File: src/rtl/i_exp_sequencer.sv
// Integer-only exp sequencer for one softmax element: range reduction by iterative
// subtraction, second-order polynomial on the remainder, then arithmetic shift by z.
module i_exp_sequencer #(
  parameter int BITS_CHOICE = 0,
  parameter int ZMAX        = 30
) (
  input  logic               clk,
  input  logic               rst_n,
  input  logic               in_valid,
  output logic               in_ready,
  input  logic signed [31:0] in_q,
  input  logic signed [31:0] cfg_q_ln2,
  input  logic signed [31:0] cfg_q_b,
  input  logic signed [31:0] cfg_q_c,
  output logic               out_valid,
  input  logic               out_ready,
  output logic signed [31:0] out_q,
  output logic [5:0]         out_z,
  output logic               out_underflow,
  output logic               busy
);

  typedef enum logic [1:0] {S_IDLE, S_REDUCE, S_POLY, S_DONE} state_t;

  localparam logic [5:0] ZMAX_Z = 6'(ZMAX);

  state_t             state_q, state_d;
  logic [32:0]        r_q, r_d;
  logic [5:0]         z_q, z_d;
  logic signed [31:0] p_q, p_d;
  logic               uf_q, uf_d;
  logic signed [31:0] ln2_q, ln2_d;
  logic signed [31:0] b_q, b_d;
  logic signed [31:0] c_q, c_d;
  logic signed [31:0] res_q, res_d;
  logic [5:0]         zo_q, zo_d;
  logic               ufo_q, ufo_d;

  logic               r_ge;
  logic signed [31:0] sum;
  logic signed [63:0] prod;
  logic signed [31:0] poly;

  always_ff @(posedge clk) begin
    if (!rst_n) begin
      state_q <= S_IDLE;
      r_q     <= '0;
      z_q     <= '0;
      p_q     <= '0;
      uf_q    <= 1'b0;
      ln2_q   <= '0;
      b_q     <= '0;
      c_q     <= '0;
      res_q   <= '0;
      zo_q    <= '0;
      ufo_q   <= 1'b0;
    end else begin
      state_q <= state_d;
      r_q     <= r_d;
      z_q     <= z_d;
      p_q     <= p_d;
      uf_q    <= uf_d;
      ln2_q   <= ln2_d;
      b_q     <= b_d;
      c_q     <= c_d;
      res_q   <= res_d;
      zo_q    <= zo_d;
      ufo_q   <= ufo_d;
    end
  end

  always_comb begin
    state_d = state_q;
    r_d     = r_q;
    z_d     = z_q;
    p_d     = p_q;
    uf_d    = uf_q;
    ln2_d   = ln2_q;
    b_d     = b_q;
    c_d     = c_q;
    res_d   = res_q;
    zo_d    = zo_q;
    ufo_d   = ufo_q;

    // r is kept 33 bits wide so that -(-2^31) stays positive
    r_ge = $signed({1'b0, r_q}) >= $signed({{2{ln2_q[31]}}, ln2_q});
    sum  = p_q + b_q;
    prod = sum * p_q;
    poly = 32'(prod >>> BITS_CHOICE) + c_q;

    unique case (state_q)
      S_IDLE: begin
        if (in_valid) begin
          ln2_d   = cfg_q_ln2;
          b_d     = cfg_q_b;
          c_d     = cfg_q_c;
          r_d     = (in_q > 0) ? 33'd0 : 33'd0 - {in_q[31], in_q};
          z_d     = '0;
          state_d = S_REDUCE;
        end
      end
      S_REDUCE: begin
        if (r_ge && (z_q < ZMAX_Z)) begin
          r_d = 33'(r_q - {{1{ln2_q[31]}}, ln2_q});
          z_d = z_q + 6'd1;
        end else begin
          p_d     = 32'd0 - r_q[31:0];
          uf_d    = r_ge;
          state_d = S_POLY;
        end
      end
      S_POLY: begin
        res_d   = uf_q ? 32'sd0 : (poly >>> z_q);
        zo_d    = z_q;
        ufo_d   = uf_q;
        state_d = S_DONE;
      end
      S_DONE: begin
        if (out_ready) state_d = S_IDLE;
      end
      default: state_d = S_IDLE;
    endcase
  end

  assign in_ready      = (state_q == S_IDLE);
  assign out_valid     = (state_q == S_DONE);
  assign busy          = (state_q != S_IDLE);
  assign out_q         = res_q;
  assign out_z         = zo_q;
  assign out_underflow = ufo_q;

endmodule
File: config.mk
export PLATFORM = asap7
export DESIGN_NAME = i_exp_sequencer
export DESIGN_NICKNAME = d
export VERILOG_FILES = /design/src/rtl/i_exp_sequencer.sv
export SDC_FILE = /design/constraint.sdc
export NUM_CORES = 2
export LEC_CHECK = 0
export BUFFER_PORTS_ARGS = -buffer_cell BUFx2_ASAP7_75t_R
export CORE_UTILIZATION = 52
export CORNER = WC
export CTS_CLUSTER_SIZE = 40
export DETAILED_ROUTE_END_ITERATION = 10
export GPL_TIMING_DRIVEN = 0
export MAX_ROUTING_LAYER = M5
export PLACE_DENSITY = 0.72
export SYNTH_ARGS = -nofsm -noshare
export SYNTH_HDL_FRONTEND = slang
export SYNTH_SLANG_ARGS = --single-unit
File: constraint.sdc
# times in ps, capacitances in fF
create_clock -name clk -period 3640 [get_ports clk]
set_clock_uncertainty 5 [all_clocks]
set_input_delay 364 -clock clk [delete_from_list [all_inputs] [get_ports clk]]
set_output_delay 364 -clock clk [all_outputs]
set_load 3 [all_outputs]
**Word-level counts from Yosys, hierarchy flattened**

Cells that the tools add are included.

- Flip-flop bits (word level): 209
- Bits of input ports: 132
- Word-level logic and storage cells: 50

- $add $sub $neg: 6
- $mul: 1
- Order comparisons: 3
- Equality and inequality tests: 7
- Shift operators: 1
- Multiplexer cells: 12
- Bitwise logic cells: 1
- Reductions and logical operators: 8

Operator list:

| cell | count |
|---|---|
| two-way mux 33 bit | 3 |
| one-hot mux 33 bit (2 select lines) | 1 |
| adder 32 bit | 2 |
| >= comparator 34 x 32 -> 1 bit | 1 |
| subtractor 1 x 32 -> 33 bit (first input constant) | 1 |
| subtractor 33 bit | 1 |
| > comparator 32 x 1 -> 1 bit (second input constant) | 1 |
| multiplier 32 x 32 -> 32 bit | 1 |
| two-way mux 32 bit | 1 |
| >>> shifter 32 x 6 -> 32 bit | 1 |
| subtractor 1 x 32 -> 32 bit (first input constant) | 1 |
| two-way mux 6 bit | 2 |
| one-hot mux 6 bit (2 select lines) | 1 |
| one-hot mux 2 bit (4 select lines) | 1 |
| adder 6 x 1 -> 6 bit (second input constant) | 1 |
| < comparator 6 x 5 -> 1 bit (second input constant) | 1 |
| two-way mux 2 bit | 3 |
| != test 2 bit (second input constant) | 3 |
| AND reduction 3 bit | 2 |
| equality test 2 bit (second input constant) | 2 |
| AND reduction 2 bit | 2 |
| nonzero test 2 bit | 2 |
| equality test 2 x 1 -> 1 bit (second input constant) | 1 |
| zero test 2 bit | 1 |
| other kinds (3) | 3 |

**Logic depth before layout (Yosys ltp)**

- Word-level depth: 5
- Depth in mapped cells: 54

**Worst setup path after synthesis**

Ideal clock, no wire load.

- Path kind: register to register
- Start: register p_q[0]
- End: register res_q[2], in the netlist out_q[2]
- Library setup time: 8.5 ps
- Arrival: 2691.2 ps
- Data required time: 3626.5 ps
- Path slack: 935.4 ps
- Cell stages (with the launch flop): 55
- Buffers on the path: 4
- Cells stage by stage: DFFHQNx1 > BUFx6f > BUFx2 > BUFx2 > NOR2x1 > FAx1 > MAJx2 > AOI211x1 > AOI21x1 > OA211x2 > OA31x2 > OR3x1 > OA21x2 > OR4x1 > OA211x2 > MAJx2 > MAJx2 > MAJx2 > [19 not listed] > XNOR2x2 > XNOR2x1 > XNOR2x1 > XNOR2x2 > XNOR2x1 > XNOR2x2 > XNOR2x2 > XNOR2x2 > XNOR2x1 > XNOR2x1 > XNOR2x1 > XNOR2x2 > OA211x2 > AO21x1 > OA21x2 > AO221x1 > AO32x1 > BUFx2

- Longest elaborated chain between the ends: 5

RTL lines:

| what | line | text |
|---|---|---|
| from (decl) | 30 | `logic signed [31:0] p_q, p_d;` |
| from (signal assigned) | 61 | `p_q <= p_d;` |
| adder 32 bit | 87 | `sum = p_q + b_q;` |
| multiplier 32 x 32 -> 32 bit * | 88 | `prod = sum * p_q;` |
| adder 32 bit * | 89 | `poly = 32'(prod >>> BITS_CHOICE) + c_q;` |
| >>> shifter 32 x 6 -> 32 bit * | 113 | `res_d = uf_q ? 32'sd0 : (poly >>> z_q);` |
| two-way mux 32 bit * | 113 |  |
| to (signal assigned) | 66 | `res_q <= res_d;` |
| to (decl) | 35 | `logic signed [31:0] res_q, res_d;` |

Every way passes the cells marked *; elsewhere a longest branch is shown, timed or not.
A chain may end at the register's enable or synchronous reset.

**Worst setup path after layout**

Same ends and word-level chain as after synthesis.

==> results.yml <==
run_status:
  status: "finished, final reports clean"
timing:
  timing.fmax_mhz: 342
  min_period_ps: 2928
  fin_tns_setup_ps: 0
  post-route-period-util_pct: 80.4
  rsz0062_at_grt: "false"
  finalSetupViolCount: 0
  maxSlewHeadroom_pct: 32.3
  worst_pin_slew_ps: 217
  drv_slew: 0
  hold_viol_final: 0
routing:
  wire_per_inst_um: 2.56
  routed_via_density: 7.44
  antenna_left: 0
  wl_mm: 11.6
  via_count: 33601
  drt_pre_antenna_iters: 4
  drcViolationCount: 0
  drtIter0Drc: 667
grt:
  grt_pass1_wl_mm: 17.4
  grt_usage_pct: 18.0
  grt_remaining_overflow: 0
  grt_max_degree: 25
  grt_pass1_vias: 30978
synth:
  ys_types: 44
  synthCells: 4043
  yosys_warnings: 1
  synth_async_sr_flop_share_pct: 0
  synth_nets: 4601
  ys.flop_type: "DFFHQNx1"
  syn_area_um2: 463
  yosysSeqAreaShare_pct: 13.2
  yosys_register_bits: 209
  syn_avg_cell_area_um2: 0.115
die:
  coreArea_um2: 885
  dieArea_um2: 1010
  rows: 110
  pin_count: 174
  die_h_um: 31.8
  die_x_um: 31.8
  initial_core_util_pct: 52.3
placement:
  globalplace.congestion: 0.714
  place_area_um2: 484
  dp_hpwl_mm: 9.69
  port_buffers: 172
critical_path:
  critical_path.max_stage_delay_ps: 118
  crit_path_end_kind: "flip-flop"
  arrival_ps: 3039
  critPathBufInv: 7
  path_delay_family: "XOR/XNOR gates"
  critPathSlowestCell: "FAx1"
  cp_max_fo: 10
  critPathLaunchType: "flip-flop"
  critical_path_class: "flip-flop to flip-flop"
  critPathMostFrequentCell: "XNOR2x2"
  worstPathRequired_ps: 3751
cts:
  cts-resized-gates: 0
  clk-insertion-delay-late_ps: 127
  root_buffer: "BUFx8"
  h-tree-depth: 1
  clock-sinks: 209
  clockBufferDepth: 3
  postCtsSetupRepairBufs: 0
  tritoncts: "done"
  clkTransAtPathRegs_ps: 24
  numCtsBuffers: 15
  holdBufCountCts: 0
final_layout:
  layout-drive-gt1-share_pct: 42.5
  nets: 4790
  stdcell_area_um2: 491
  diodes: 0
  n_fill_cell: 4962
  area_growth_pct: 5.99
hold_path:
  hold_path_class: "flip-flop to flip-flop"
run:
  maxCapViolCount: 0
==> synth_stat cells, types with 15 or more instances <==
| cell type | number | area, um^2 |
|---|---|---|
| INVx1 | 673 | 29.4 |
| NOR2x1 | 434 | 38.0 |
| FAx1 | 426 | 87.0 |
| BUFx2 | 372 | 27.1 |
| OR2x2 | 264 | 23.1 |
| XNOR2x2 | 244 | 39.1 |
| NAND2x1 | 221 | 19.3 |
| DFFHQNx1 | 209 | 60.9 |
| OA211x2 | 197 | 23.0 |
| XOR2x2 | 149 | 23.9 |
| AND2x2 | 115 | 10.1 |
| AO21x1 | 112 | 9.80 |
| OR3x1 | 109 | 9.54 |
| OA21x2 | 107 | 10.9 |
| MAJx2 | 92 | 12.1 |
| AND3x1 | 67 | 5.86 |
| AO32x1 | 37 | 4.32 |
| OAI21x1 | 29 | 3.38 |
| AOI21x1 | 26 | 3.03 |
| AO221x1 | 19 | 2.77 |
| XNOR2x1 | 15 | 2.62 |
==> metal layers <==
layer  routed length [um]  part of all wire (%)  track usage, %
M7                      0                     0               -
M6                      0                     0               -
M5                    265                   2.3            2.06
M4                   1590                    14            4.26
M3                   5820                    50            29.1
M2                   3900                    34            31.8
==> metrics by stage <==
stage | hold slack, ps | cells | util (%) | setup slack, ps
finish | 96.6 | 4517 | 55.4 | 712
global route | 98.6 | 4517 | 55.4 | 621
CTS | 96.1 | 4517 | 55.4 | 717
detailed placement | 95.0 | 4491 | 54.6 | 727
global placement | 94.6 | 4491 | 54.6 | 738
floorplan | 90.1 | 4043 | - | 935
==> cells in the final DEF, fill, tap and decap left out, types with 29 or more instances in the layout <==
cell type	count
OAI21x1	29
MAJx2	92
FAx1	426
AO32x1	37
NOR2x1	434
OA21x2	107
OR3x1	109
XOR2x2	149
AO21x1	112
XNOR2x2	244
OR2x2	264
NAND2x1	221
AND2x2	115
DFFHQNx1	209
OA211x2	197
AND3x1	67
INVx1	673
BUFx2	545
==> registers in the layout, indices dropped and copies added, names as in the netlist, 2 cells and up <==
register and cells:
b_q 32, c_q 32, ln2_q 32, out_q 32, out_z 6, p_q 32
r_q 33, state_q 2, z_q 6
==> worst paths after layout <==
kind         startpoint   endpoint  slack, ps  cells past startpoint
max              p_q[0]   out_q[2]        712                     54
min           out_q[20]  out_q[20]         97                      2
min reg2reg   out_q[20]  out_q[20]         97                      2
max reg2reg      p_q[0]   out_q[2]        712                     54
==> kinds of logic after synthesis <==
family / count (synthesis) / share of synthesized area [%]
xor gates and xnor gates: 408 / 14.2
adders and majority gates: 518 / 21.4
and+or+nand+nor: 1245 / 23.7
DFF: 209 / 13.2
buffers and inverters: 1084 / 13.3
AOI/OAI and AO/OA: 579 / 14.2
==> worst min-delay path, stage by stage (launching register included) <==
cell and delay (ps):
DFFHQNx1 79, AO21x1 29, AOI21x1 14
==> layout make-up <==
cell class	instances	area (um^2)	share of cell area, %
Inverter	673	29.4	6.00
Multi-Input combinational cell	2750	340	69.3
Clock inverter	8	1.84	0.374
Tap cell	276	8.05	1.64
Sequential cell	209	60.9	12.4
Buffer	411	32.4	6.60
Clock buffer	18	5.32	1.08
Timing Repair Buffer	172	12.5	2.56
Power is not shown: default switching activity piles up to over one toggle a cycle in this logic, so the estimate is an artifact.
